<file path="src/rtl/bitsim_pkg.sv">
// rtl/bitsim_pkg.sv - shared types and widths for the bit-serial datapath
// Purpose: mask/index widths, scheduler state enum and bitmask type.
// Ports: none (package).
package bitsim_pkg;
  localparam int MASK_W = 5;
  // Indices run 0..MASK_W-1, so $clog2(MASK_W) bits cover them (5 -> 3).
  localparam int IDX_W  = (MASK_W > 1) ? $clog2(MASK_W) : 1;

  typedef enum logic {IDLE = 1'b0, RUN = 1'b1} sched_state_e;
  typedef logic [MASK_W-1:0] bitmask_t;
endpackage

</file>
<file path="src/rtl/msb_prio_enc.sv">
// rtl/msb_prio_enc.sv - MSB-first priority encoder
// Purpose: report the position of the highest set bit, counted from the MSB.
// Ports:
//   vec  in   W   input vector
//   idx  out  IW  0 for bit W-1 ... W-1 for bit 0; 0 when vec is empty
//   val  out  1   vec has at least one set bit
module msb_prio_enc #(
  parameter int W  = 5,
  parameter int IW = 3
) (
  input  logic [W-1:0]  vec,
  output logic [IW-1:0] idx,
  output logic          val
);
  always_comb begin
    idx = '0;
    val = 1'b0;
    // Scan upward so the highest set bit is the last one written.
    for (int i = 0; i < W; i++) begin
      if (vec[i]) begin
        idx = IW'(W - 1 - i);
        val = 1'b1;
      end
    end
  end
endmodule

</file>
<file path="src/rtl/bit_serial_scheduler.sv">
// rtl/bit_serial_scheduler.sv - emits set-bit positions of an operand mask, MSB-first
// Purpose: accept a nonzero-bit mask, then stream one beat per set bit to the PE;
//          an all-zero mask produces a single zero beat.
// Ports:
//   clk, rst_n                 clock, async active-low reset
//   flush                      sync abort of the current operand
//   in_valid/in_ready/in_bitmask   upstream mask handshake
//   out_valid/out_ready        downstream beat handshake
//   out_idx/out_last/out_zero  beat payload
//   busy                       operand in flight
module bit_serial_scheduler
  import bitsim_pkg::*;
(
  input  logic             clk,
  input  logic             rst_n,
  input  logic             flush,
  input  logic             in_valid,
  output logic             in_ready,
  input  logic [MASK_W-1:0] in_bitmask,
  output logic             out_valid,
  input  logic             out_ready,
  output logic [IDX_W-1:0] out_idx,
  output logic             out_last,
  output logic             out_zero,
  output logic             busy
);
  sched_state_e state_q, state_d;
  bitmask_t     residual_q, residual_d;
  logic         zero_q, zero_d;

  logic [IDX_W-1:0] enc_idx;
  logic             enc_val;
  logic             run;
  logic             fire;
  logic             accept;
  bitmask_t         clr_mask;

  msb_prio_enc #(.W(MASK_W), .IW(IDX_W)) u_enc (
    .vec (residual_q),
    .idx (enc_idx),
    .val (enc_val)
  );

  assign run       = (state_q == RUN);
  assign busy      = run;
  assign out_valid = run;
  // IDLE drives a clean all-zero payload.
  assign out_idx   = run ? enc_idx : '0;
  // At most one bit left: r & (r-1) clears the lowest set bit.
  assign out_last  = run & ((residual_q & (residual_q - bitmask_t'(1))) == '0);
  assign out_zero  = run & zero_q;
  // Ready on the last fire too, so back-to-back operands have no bubble.
  assign in_ready  = !flush & (!run | (out_ready & out_last));

  assign fire     = out_valid & out_ready;
  assign accept   = in_valid & in_ready;
  assign clr_mask = bitmask_t'(1) << (MASK_W - 1 - int'(out_idx));

  always_comb begin
    state_d    = state_q;
    residual_d = residual_q;
    zero_d     = zero_q;
    if (fire) begin
      residual_d = residual_q & ~clr_mask;
      if (out_last) begin
        state_d = IDLE;
        zero_d  = 1'b0;
      end
    end
    if (accept) begin
      residual_d = in_bitmask;
      zero_d     = (in_bitmask == '0);
      state_d    = RUN;
    end
    if (flush) begin
      state_d    = IDLE;
      residual_d = '0;
      zero_d     = 1'b0;
    end
  end

  always_ff @(posedge clk or negedge rst_n) begin
    if (!rst_n) begin
      state_q    <= IDLE;
      residual_q <= '0;
      zero_q     <= 1'b0;
    end else begin
      state_q    <= state_d;
      residual_q <= residual_d;
      zero_q     <= zero_d;
    end
  end
endmodule
</file>
<file path="config.mk">
export PLATFORM = asap7
export DESIGN_NAME = bit_serial_scheduler
export DESIGN_NICKNAME = d
export VERILOG_FILES = /design/src/rtl/bitsim_pkg.sv /design/src/rtl/msb_prio_enc.sv /design/src/rtl/bit_serial_scheduler.sv
export SDC_FILE = /design/constraint.sdc
export NUM_CORES = 1
export LEC_CHECK = 0
export BUFFER_PORTS_ARGS = -buffer_cell BUFx2_ASAP7_75t_R
export CAP_MARGIN = 20
export CORE_MARGIN = 1.2
export CORE_UTILIZATION = 46
export CORNER = TC
export DETAILED_ROUTE_END_ITERATION = 7
export HOLD_SLACK_MARGIN = 12.0
export PLACE_DENSITY = 0.75
export SYNTH_ARGS = -nofsm -noshare
export SYNTH_HDL_FRONTEND = slang
export SYNTH_SLANG_ARGS = --single-unit
</file>
<file path="constraint.sdc">
# times in ps, capacitances in fF
create_clock -name clk -period 250 [get_ports clk]
set_input_delay 25 -clock clk [delete_from_list [all_inputs] [get_ports clk]]
set_output_delay 25 -clock clk [all_outputs]
set_load 1 [all_outputs]
</file>
After elaboration in Yosys (flattened, before gate mapping)
Index checks and enable logic that the tools add are counted.
Cells by class
  muxes and demuxes: 15
  multipliers: 0
  div/mod/pow operators: 0
  reductions and logical operators: 7
  eq/ne operators: 0
  $lt $le $gt $ge: 0
  $add $sub $neg: 2
  bitwise logic cells: 10
  shift operators: 1
Operators by type and width (count)
  $shl 1x32->5 const A: 1
  $mux 3: 6
  $mux 5: 3
  $and 5x5->5: 2
  $logic_not 5->1: 2
  $and 1x1->1: 6
  $mux 1: 6
  $reduce_bool 3->1: 2
  $not 5->5: 1
  $sub 5x1->5 const B: 1
  $sub 3x3->4 const A: 1
  $logic_not 1->1: 2
  $reduce_and 2->1: 1
  $or 1x1->1: 1
Storage, ports and cells
  bits in writable memories: 0
  latch bits: 0
  word-level logic and storage cells: 38
  memories: 0
  output and inout port bits: 8
  register bits: 7
  ROM bits: 0
  bits of input ports: 10

Logic depth before layout (Yosys ltp)
Gate-level depths: netlist of the first run.
  depth in word-level cells: 13
  depth in mapped cells: 6
  mapped depth without buffers: 5

Hierarchy
From an unflattened synthesis of the first run, not the netlist that was laid out.
Unflattened totals
  cell total of the unflattened synthesis: 73
  area total of the unflattened synthesis: 8.602 um2
Modules (own cells, without submodules)
  bit_serial_scheduler: cells an instance 64, times used 1, area each 7.815 um2, sequential area each 2.654 um2
  msb_prio_enc: cells an instance 9, times used 1, area each 0.787 um2, sequential area each 0.000 um2

Worst setup path before layout of the first run
No wires, ideal clock.
  path kind: reg-to-reg
  start: register residual_q[4]
  end: register residual_q[0]
  setup slack: 6.3 ps
  path buffers: 1
  data required time: 228.8 ps
  cell stages (with the launch flop): 7
  arrival time: 222.5 ps
  library setup time: 21.2 ps
  period minus slack after synthesis: 243.7 ps
  cell sequence: DFFASRHQNx1 OA21x2 AO211x2 AO221x1 BUFx6f NOR3x1 AO221x1
Between the ends
  cells in the longest elaborated chain, start to end: 10
  elaborated cells on any way between the ends: 18
  classes of those cells: add/sub (2); shift (1); mux (5); bitwise (8); reduce/logical (2)
Ends and longest elaborated chain
  from (decl): line bit_serial_scheduler.sv:28  | bitmask_t residual_q, residual_d;
  from (signal assigned): line bit_serial_scheduler.sv:89  | residual_q <= residual_d;
  $sub 5x1->5: line bit_serial_scheduler.sv:50  | assign out_last = run & ((residual_q & (residual_q - bitmask_t'(1))) == '0);
  $and 5x5->5: line bit_serial_scheduler.sv:50
  $logic_not 5->1: line bit_serial_scheduler.sv:50
  $and 1x1->1: line bit_serial_scheduler.sv:50
  $and 1x1->1: line bit_serial_scheduler.sv:53  | assign in_ready = !flush & (!run | (out_ready & out_last));
  $or 1x1->1: line bit_serial_scheduler.sv:53
  $and 1x1->1: line bit_serial_scheduler.sv:53
  $and 1x1->1: line bit_serial_scheduler.sv:56  | assign accept = in_valid & in_ready;
  $mux 5: line bit_serial_scheduler.sv:70  | if (accept) begin
  $mux 5: line bit_serial_scheduler.sv:75  | if (flush) begin
Parallel ways exist; a longest one is shown, timed or not. The select of a mux whose other input is x is not followed.
A chain may end at the register's enable or synchronous reset.

Worst setup path in the final report of the first run
  start: register residual_q[4]
  end: output port in_ready
Between the ends
  cells in the longest elaborated chain, start to end: 7
Ends and longest elaborated chain
  $sub 5x1->5: line bit_serial_scheduler.sv:50
  $and 5x5->5 *: line bit_serial_scheduler.sv:50
  $logic_not 5->1 *: line bit_serial_scheduler.sv:50
  $and 1x1->1 *: line bit_serial_scheduler.sv:50
  $and 1x1->1 *: line bit_serial_scheduler.sv:53
  $or 1x1->1 *: line bit_serial_scheduler.sv:53
  $and 1x1->1 *: line bit_serial_scheduler.sv:53
  to (decl): line bit_serial_scheduler.sv:18  | output logic in_ready,
Mark *: on every way between the ends. The rest lies on a longest branch, timed or not.

==> impl_results.md, run 1 <==
* Core area at 15.5 µm²
* Post-detailed-route count of antenna-violating nets at 0
* Worst setup EP type: output port
* WS Path Type: reg2out
* Worst skew pair latency at 36 ps
* Vias at 795
* Total negative slack at -35.8 ps
* CTS root buf: BUFx2
* Delay-heaviest family, CP: flip-flops
* Fin Clk Skew at 1.81 ps
* Top-count cell post-synth: INVx1
* IO Pins at 18
* H-tree Lvls at 1
* Clock Tree Buf Depth at 2
* Post-synthesis instance total at 64
* RSZ-0062 raised after global routing: true
* Slowest CP cell: DFFASRHQNx1
* Remaining DRCs at 0
* Violated checks: negative setup slack
* Share of cells above drive strength 1 at 54.5%
* Max Freq at 3720 MHz
* GP Congestion at 0.541
* R2r setup slk at -5 ps
* Post-Route WL at 204 µm
* Initial detailed-routing violation count at 2
* Synth async-reset ratio at 100%
* Reg-to-Reg Start: residual_q[4]$_DFFE_PN0P_
* Worst path arrival time at 244 ps
* Sink Count at 7
* Post-synth cell types at 23
* Die X at 6.58 µm
* Synth top area share at 33.1%
* VDD IR-drop max at 0.00291 V
* Worst-margin pin slew at 44.9 ps
* Detailed Place HPWL at 150 µm
* Sequential share of the synthesized area at 33.1%
* Worst r2r dst: residual_q[0]$_DFFE_PN0P_
* Setup WS pre-CTS at -4.74 ps
* Chip Height at 6.58 µm
* Flops & latches, synth at 7
* Final core utilization at 80.7%
* Overflow after GRT at 0
* Period minus WS final at 269 ps
* Clock transition at the registers of the reported paths at 14 ps
* CP max FO at 5
* First-pass GRT wire length at roughly 310 µm
* CTS tree: built
* Final critical-path share of the clock period at 107%
* Setup ws final at -18.6 ps
* Initial core utilization at 51.7%
* Placed insts at 120
* Cell area after layout at 12.5 µm²
* Post-Layout Cell Count at 138
* WHS at roughly 14 ps
* Critical path buffers and inverters at 1
* DR pass1 iterations at 4
* ANT cells at 0
* Hold Crit Class: in2async
* Status: complete, but fails checks
* Relative slew margins at 86.0%
* WL/cell at 1.48 µm
* Synth-to-Final Area Change at 56.2%
* Nets@finish at 121
* PwrDens at around 11000 nW/µm²
* CTS Buf Count at 3
* Vias in the first global route at 741
* Pleak at 9.75 nW
* Max_cap viols at 0
* Commonest cells in the netlist: INVx1 (9), DFFASRHQNx1 (7), OA21x2 (6)
* CP cell instances: AND4x1, AO211x2, NOR2x2, OA21x2, NOR2x1, BUFx3
* Startpoint Class: register
* Reg2Reg Depth at 6
* Syn Std Cell Area at 8.02 µm²
* Pwr Total at about 0.14 mW
* Placed Area at 10.7 µm²
* CP max stage delay at approximately 70 ps
* Crit path required time at 225 ps
* Largest net degree at the start of global routing at 10
* Row count at 14
* Synth Warn # at 1
* PortBufs at 17
* Ys flop type: DFFASRHQNx1
* GRT Overall Usage at 5.71%
* Max Slew Vio Count at 0
* Cell taking the most area after synthesis: DFFASRHQNx1
* Die area at ~43 µm²
* Syn_area_per_cell at between 0.1 and 0.15 µm²
* Area contributors post-synth: DFFASRHQNx1 (33%), OA21x2 (7.6%), AO221x1 (5.5%), NOR2x1 (5.5%), AND4x1 (5.1%)
* Final setup viols at 4
* Final hold viol count at 0
* Avg Vias per Cell at roughly 5.8
-- power by group --
group	internal, mW	switching [mW]	total [mW]
combinational	0.0424	0.0341	0.0765
sequential	0.0318	0.00571	0.0375
clock	0.0161	0.0112	0.0273
-- placed cells by master (no fill, tap or decap), drive strengths merged, types with 4 or more instances in the layout --
master	count
AND3	4
AO221	4
DFFASRHQN	7
INV	10
NOR2	5
AND4	4
BUF	41
TIEHI	7
OA21	6
-- timing repair --
| item | 4_1_cts | 5_1_grt |
|---|---|---|
| pin swaps | 6 | 13 |
| setup buffers | 5 | 4 |
| endpoints found under the setup margin | 5 | 7 |
| gates resized for setup | 5 | 6 |
| hold endpoints to repair | 7 | 3 |
| hold buffers | 2 | 3 |
| cloned | 0 | 1 |
-- layout make-up --
class                   count  area (µm²)
multi-input cells          45        5.00
clock buffers               4       0.292
flip-flops and latches      7        2.65
fillers                    84        2.99
repair buffers             37        2.97
inverters                  10       0.481
tie cells                   7       0.306
well taps                  28       0.816
-- sequential cells by signal, indices dropped and copies added (netlist names) --
register	flops
residual_q	5
busy	1
zero_q	1
-- worst register-to-register path: cells and delay by family (launching register included) --
family,cells,stage delay (ps)
buf+inv,1,22
compound gates,4,129
simple gates,1,14
flops,1,72
-- metal layers --
metal	vias up	global-route usage, %	wire length, µm
M3	41	11.7	98
M4	9	1.68	20
M5	0	3.55	13
M1	317	-	-
M7	-	0	0
M2	428	11.0	71
M6	0	0	0
-- logic make-up after synthesis --
group                  share of synthesized area (%)
other                                          0.545
flip-flops                                      33.1
buffers and inverters                           8.36
AO/OA/AOI/OAI                                   28.5
AND/OR/NAND/NOR                                 29.5
-- how the worst max path moves through the flow --
| stage | start | endpoint | cells after the start |
|---|---|---|---|
| floorplan | residual_q[4]$_DFFE_PN0P_ | residual_q[0]$_DFFE_PN0P_ | 6 |
| global placement | residual_q[1]$_DFFE_PN0P_ | residual_q[0]$_DFFE_PN0P_ | 5 |
| detailed placement | residual_q[1]$_DFFE_PN0P_ | residual_q[0]$_DFFE_PN0P_ | 5 |
| CTS | residual_q[1]$_DFFE_PN0P_ | in_ready | 6 |
| global route | residual_q[1]$_DFFE_PN0P_ | in_ready | 6 |
| finish | residual_q[4]$_DFFE_PN0P_ | in_ready | 6 |
Power figures use the tool's default switching activity.
==> run 2: changes to the inputs <==
--- a/config.mk
+++ b/config.mk
@@ -13,6 +13,7 @@
 export DETAILED_ROUTE_END_ITERATION = 7
 export HOLD_SLACK_MARGIN = 12.0
 export PLACE_DENSITY = 0.75
+export SETUP_SLACK_MARGIN = 5.0
 export SYNTH_ARGS = -nofsm -noshare
 export SYNTH_HDL_FRONTEND = slang
 export SYNTH_SLANG_ARGS = --single-unit
==> run 2 against run 1 <==
The run still ends with negative setup slack unresolved; critical path depth did not move; sequential cell count did not move; worst hold slack improved by 0.46 ps; critical path type unchanged; clock skew fell by 0.053 ps; first-iteration DRC count rose to 6.0 times the previous value.
==> impl_results.md, run 2 (synthesis results as in run 1) <==
* Status: complete, but fails checks (unchanged)
* Violated checks: negative setup slack (unchanged)
* Remaining DRCs at 0 (unchanged)
* Vias in the first global route at 757 (was 741)
* Post-detailed-route count of antenna-violating nets at 0 (unchanged)
* Worst setup EP type: output port (unchanged)
* VDD IR-drop max at 0.00305 V (was 0.00291 V)
* Register with the most flip-flops: residual_q (unchanged)
* CP cell instances: AND4x1, AO211x2, NOR2x2, OA21x2, NOR2x1, BUFx3 (unchanged)
* Share of cells above drive strength 1 at 54.5% (unchanged)
* Initial detailed-routing violation count at 12 (was 2)
* Delay-heaviest family, CP: flip-flops (unchanged)
* R2r setup slk at -10 ps (was -5 ps)
* Max reg flops at 5 (unchanged)
* Synth-to-Final Area Change at 57.1% (was 56.2%)
* Reg-to-Reg Start: residual_q[1]$_DFFE_PN0P_ (was residual_q[4]$_DFFE_PN0P_)
* CTS tree: built (unchanged)
* GRT Overall Usage at 6.07% (was 5.71%)
* Core area at 15.5 µm² (unchanged)
* WL/cell at 1.61 µm (was 1.48 µm)
* Fin Clk Skew at 1.76 ps (was 1.81 ps)
* Vias at 824 (was 795)
* Reg2Reg Depth at 6 (unchanged)
* Crit path required time at 225 ps (about the same)
* Initial core utilization at 51.7% (unchanged)
* First-pass GRT wire length at 325 µm (was 308 µm)
* PwrDens at 11400 nW/µm² (was 11300 nW/µm²)
* DR pass1 iterations at 3 (was 4)
* Post-Route WL at 222 µm (was 204 µm)
* Critical path buffers and inverters at 1 (unchanged)
* CTS Buf Count at 3 (unchanged)
* RSZ-0062 raised after global routing: true (unchanged)
* Final critical-path share of the clock period at 108% (was 107%)
* Worst skew pair latency at 36 ps (about the same)
* Final hold viol count at 0 (unchanged)
* Commonest non-fill, non-tap cell in the layout: BUFx2 (unchanged)
* Clock transition at the registers of the reported paths at 14 ps (about the same)
* CP max stage delay at 71 ps (was 70 ps)
* Largest net degree at the start of global routing at 8 (was 10)
* Clock Tree Buf Depth at 2 (unchanged)
* Setup WS pre-CTS at -4.74 ps (unchanged)
* Row count at 14 (unchanged)
* Placed insts at 120 (unchanged)
* Pwr Total at 0.143 mW (was 0.141 mW)
* Startpoint Class: register (unchanged)
* H-tree Lvls at 1 (unchanged)
* CTS root buf: BUFx2 (unchanged)
* Detailed Place HPWL at 150 µm (unchanged)
* Setup ws final at -20.2 ps (was -18.6 ps)
* Worst r2r dst: residual_q[2]$_DFFE_PN0P_ (was residual_q[0]$_DFFE_PN0P_)
* Final setup viols at 6 (was 4)
* IO Pins at 18 (unchanged)
* CP max FO at 5 (unchanged)
* ANT cells at 0 (unchanged)
* Relative slew margins at 85.6% (was 86.0%)
* Worst path arrival time at 245 ps (was 244 ps)
* WS Path Type: reg2out (unchanged)
* Max_cap viols at 0 (unchanged)
* Nets@finish at 121 (unchanged)
* Max Slew Vio Count at 0 (unchanged)
* Worst-margin pin slew at 46.2 ps (was 44.9 ps)
* Overflow after GRT at 0 (unchanged)
* Slowest CP cell: DFFASRHQNx1 (unchanged)
* Die area at 43.2 µm² (unchanged)
* PortBufs at 17 (unchanged)
* Max Freq at 3700 MHz (was 3720 MHz)
* Post-Layout Cell Count at 138 (unchanged)
* Die X at 6.58 µm (unchanged)
* Period minus WS final at 270 ps (was 269 ps)
* Most frequent cells in the layout: BUFx2 (21), BUFx3 (19), INVx1 (8), DFFASRHQNx1 (7), TIEHIx1 (7) (was BUFx2 (22), BUFx3 (19), INVx1 (8), DFFASRHQNx1 (7), TIEHIx1 (7))
* Chip Height at 6.58 µm (unchanged)
* Pleak at 9.94 nW (was 9.75 nW)
* GP Congestion at 0.541 (unchanged)
* Sink Count at 7 (unchanged)
* Hold Crit Class: in2async (unchanged)
* Avg Vias per Cell at 5.97 (was 5.76)
* Final core utilization at 81.2% (was 80.7%)
run 2: cell count changes in the layout (fill, tap and decap cells not counted):
cell / previous run / this run
BUFx6f: 0 / 1
BUFx2: 22 / 21
run 2: what timing repair did:
action                                 in CTS  in global routing
pin swaps                                  11                 11
endpoints found under the hold margin       7                  3
cloned                                      1                  0
gates resized for setup                     6                  8
setup buffers                               6                  3
setup endpoints to repair                   9                 11
hold buffers                                2                  3
run 2: routing by layer:
| metal | track usage, % | wire length, µm | up-vias |
|---|---|---|---|
| M1 | - | - | 317 |
| M2 | 11.7 | 76 | 438 |
| M3 | 12.7 | 110 | 56 |
| M4 | 1.68 | 20 | 13 |
| M5 | 3.55 | 15 | 0 |
| M6 | 0 | 0 | 0 |
| M7 | 0 | 0 | - |
run 2: worst max path at each step:
stage,startpoint,end,cells after the start
after global routing,residual_q[1]$_DFFE_PN0P_,in_ready,6
after global placement,residual_q[1]$_DFFE_PN0P_,residual_q[0]$_DFFE_PN0P_,5
after detailed placement,residual_q[1]$_DFFE_PN0P_,residual_q[0]$_DFFE_PN0P_,5
after floorplan,residual_q[4]$_DFFE_PN0P_,residual_q[0]$_DFFE_PN0P_,6
after CTS,residual_q[1]$_DFFE_PN0P_,in_ready,6
final,residual_q[1]$_DFFE_PN0P_,in_ready,6
run 2: tightest hold or removal path, delay by kind of cell:
family,cells,cell delay [ps]
buffers and inverters,3,54
run 2: report_power, final:
part / leakage (nW) / total, mW / switching [mW] / internal, mW
Sequential: 1.13 / 0.0376 / 0.00580 / 0.0318
Combinational: 8.55 / 0.0787 / 0.0357 / 0.0430
Clock: 0.273 / 0.0272 / 0.0111 / 0.0161
Total: 9.94 / 0.143 / 0.0526 / 0.0909
run 2: metrics by stage:
step	hold WS [ps]	cell area, µm²	TNS (ps)
6_report	14.2	12.6	-54.7
5_1_grt	14.5	12.6	-104
4_1_cts	12.7	12.1	-24.3
3_5_place_dp	23.8	10.7	-6.57
3_3_place_gp	23.5	10.7	0
2_1_floorplan	3.84	8.28	0
run 2: cell type report:
type | instances | area [µm²]
tie | 7 | 0.306
clock buffer | 4 | 0.292
inverter | 10 | 0.481
fill | 83 | 2.92
multi-input combinational | 45 | 5.00
tap | 28 | 0.816
timing repair buffer | 37 | 3.05
sequential | 7 | 2.65
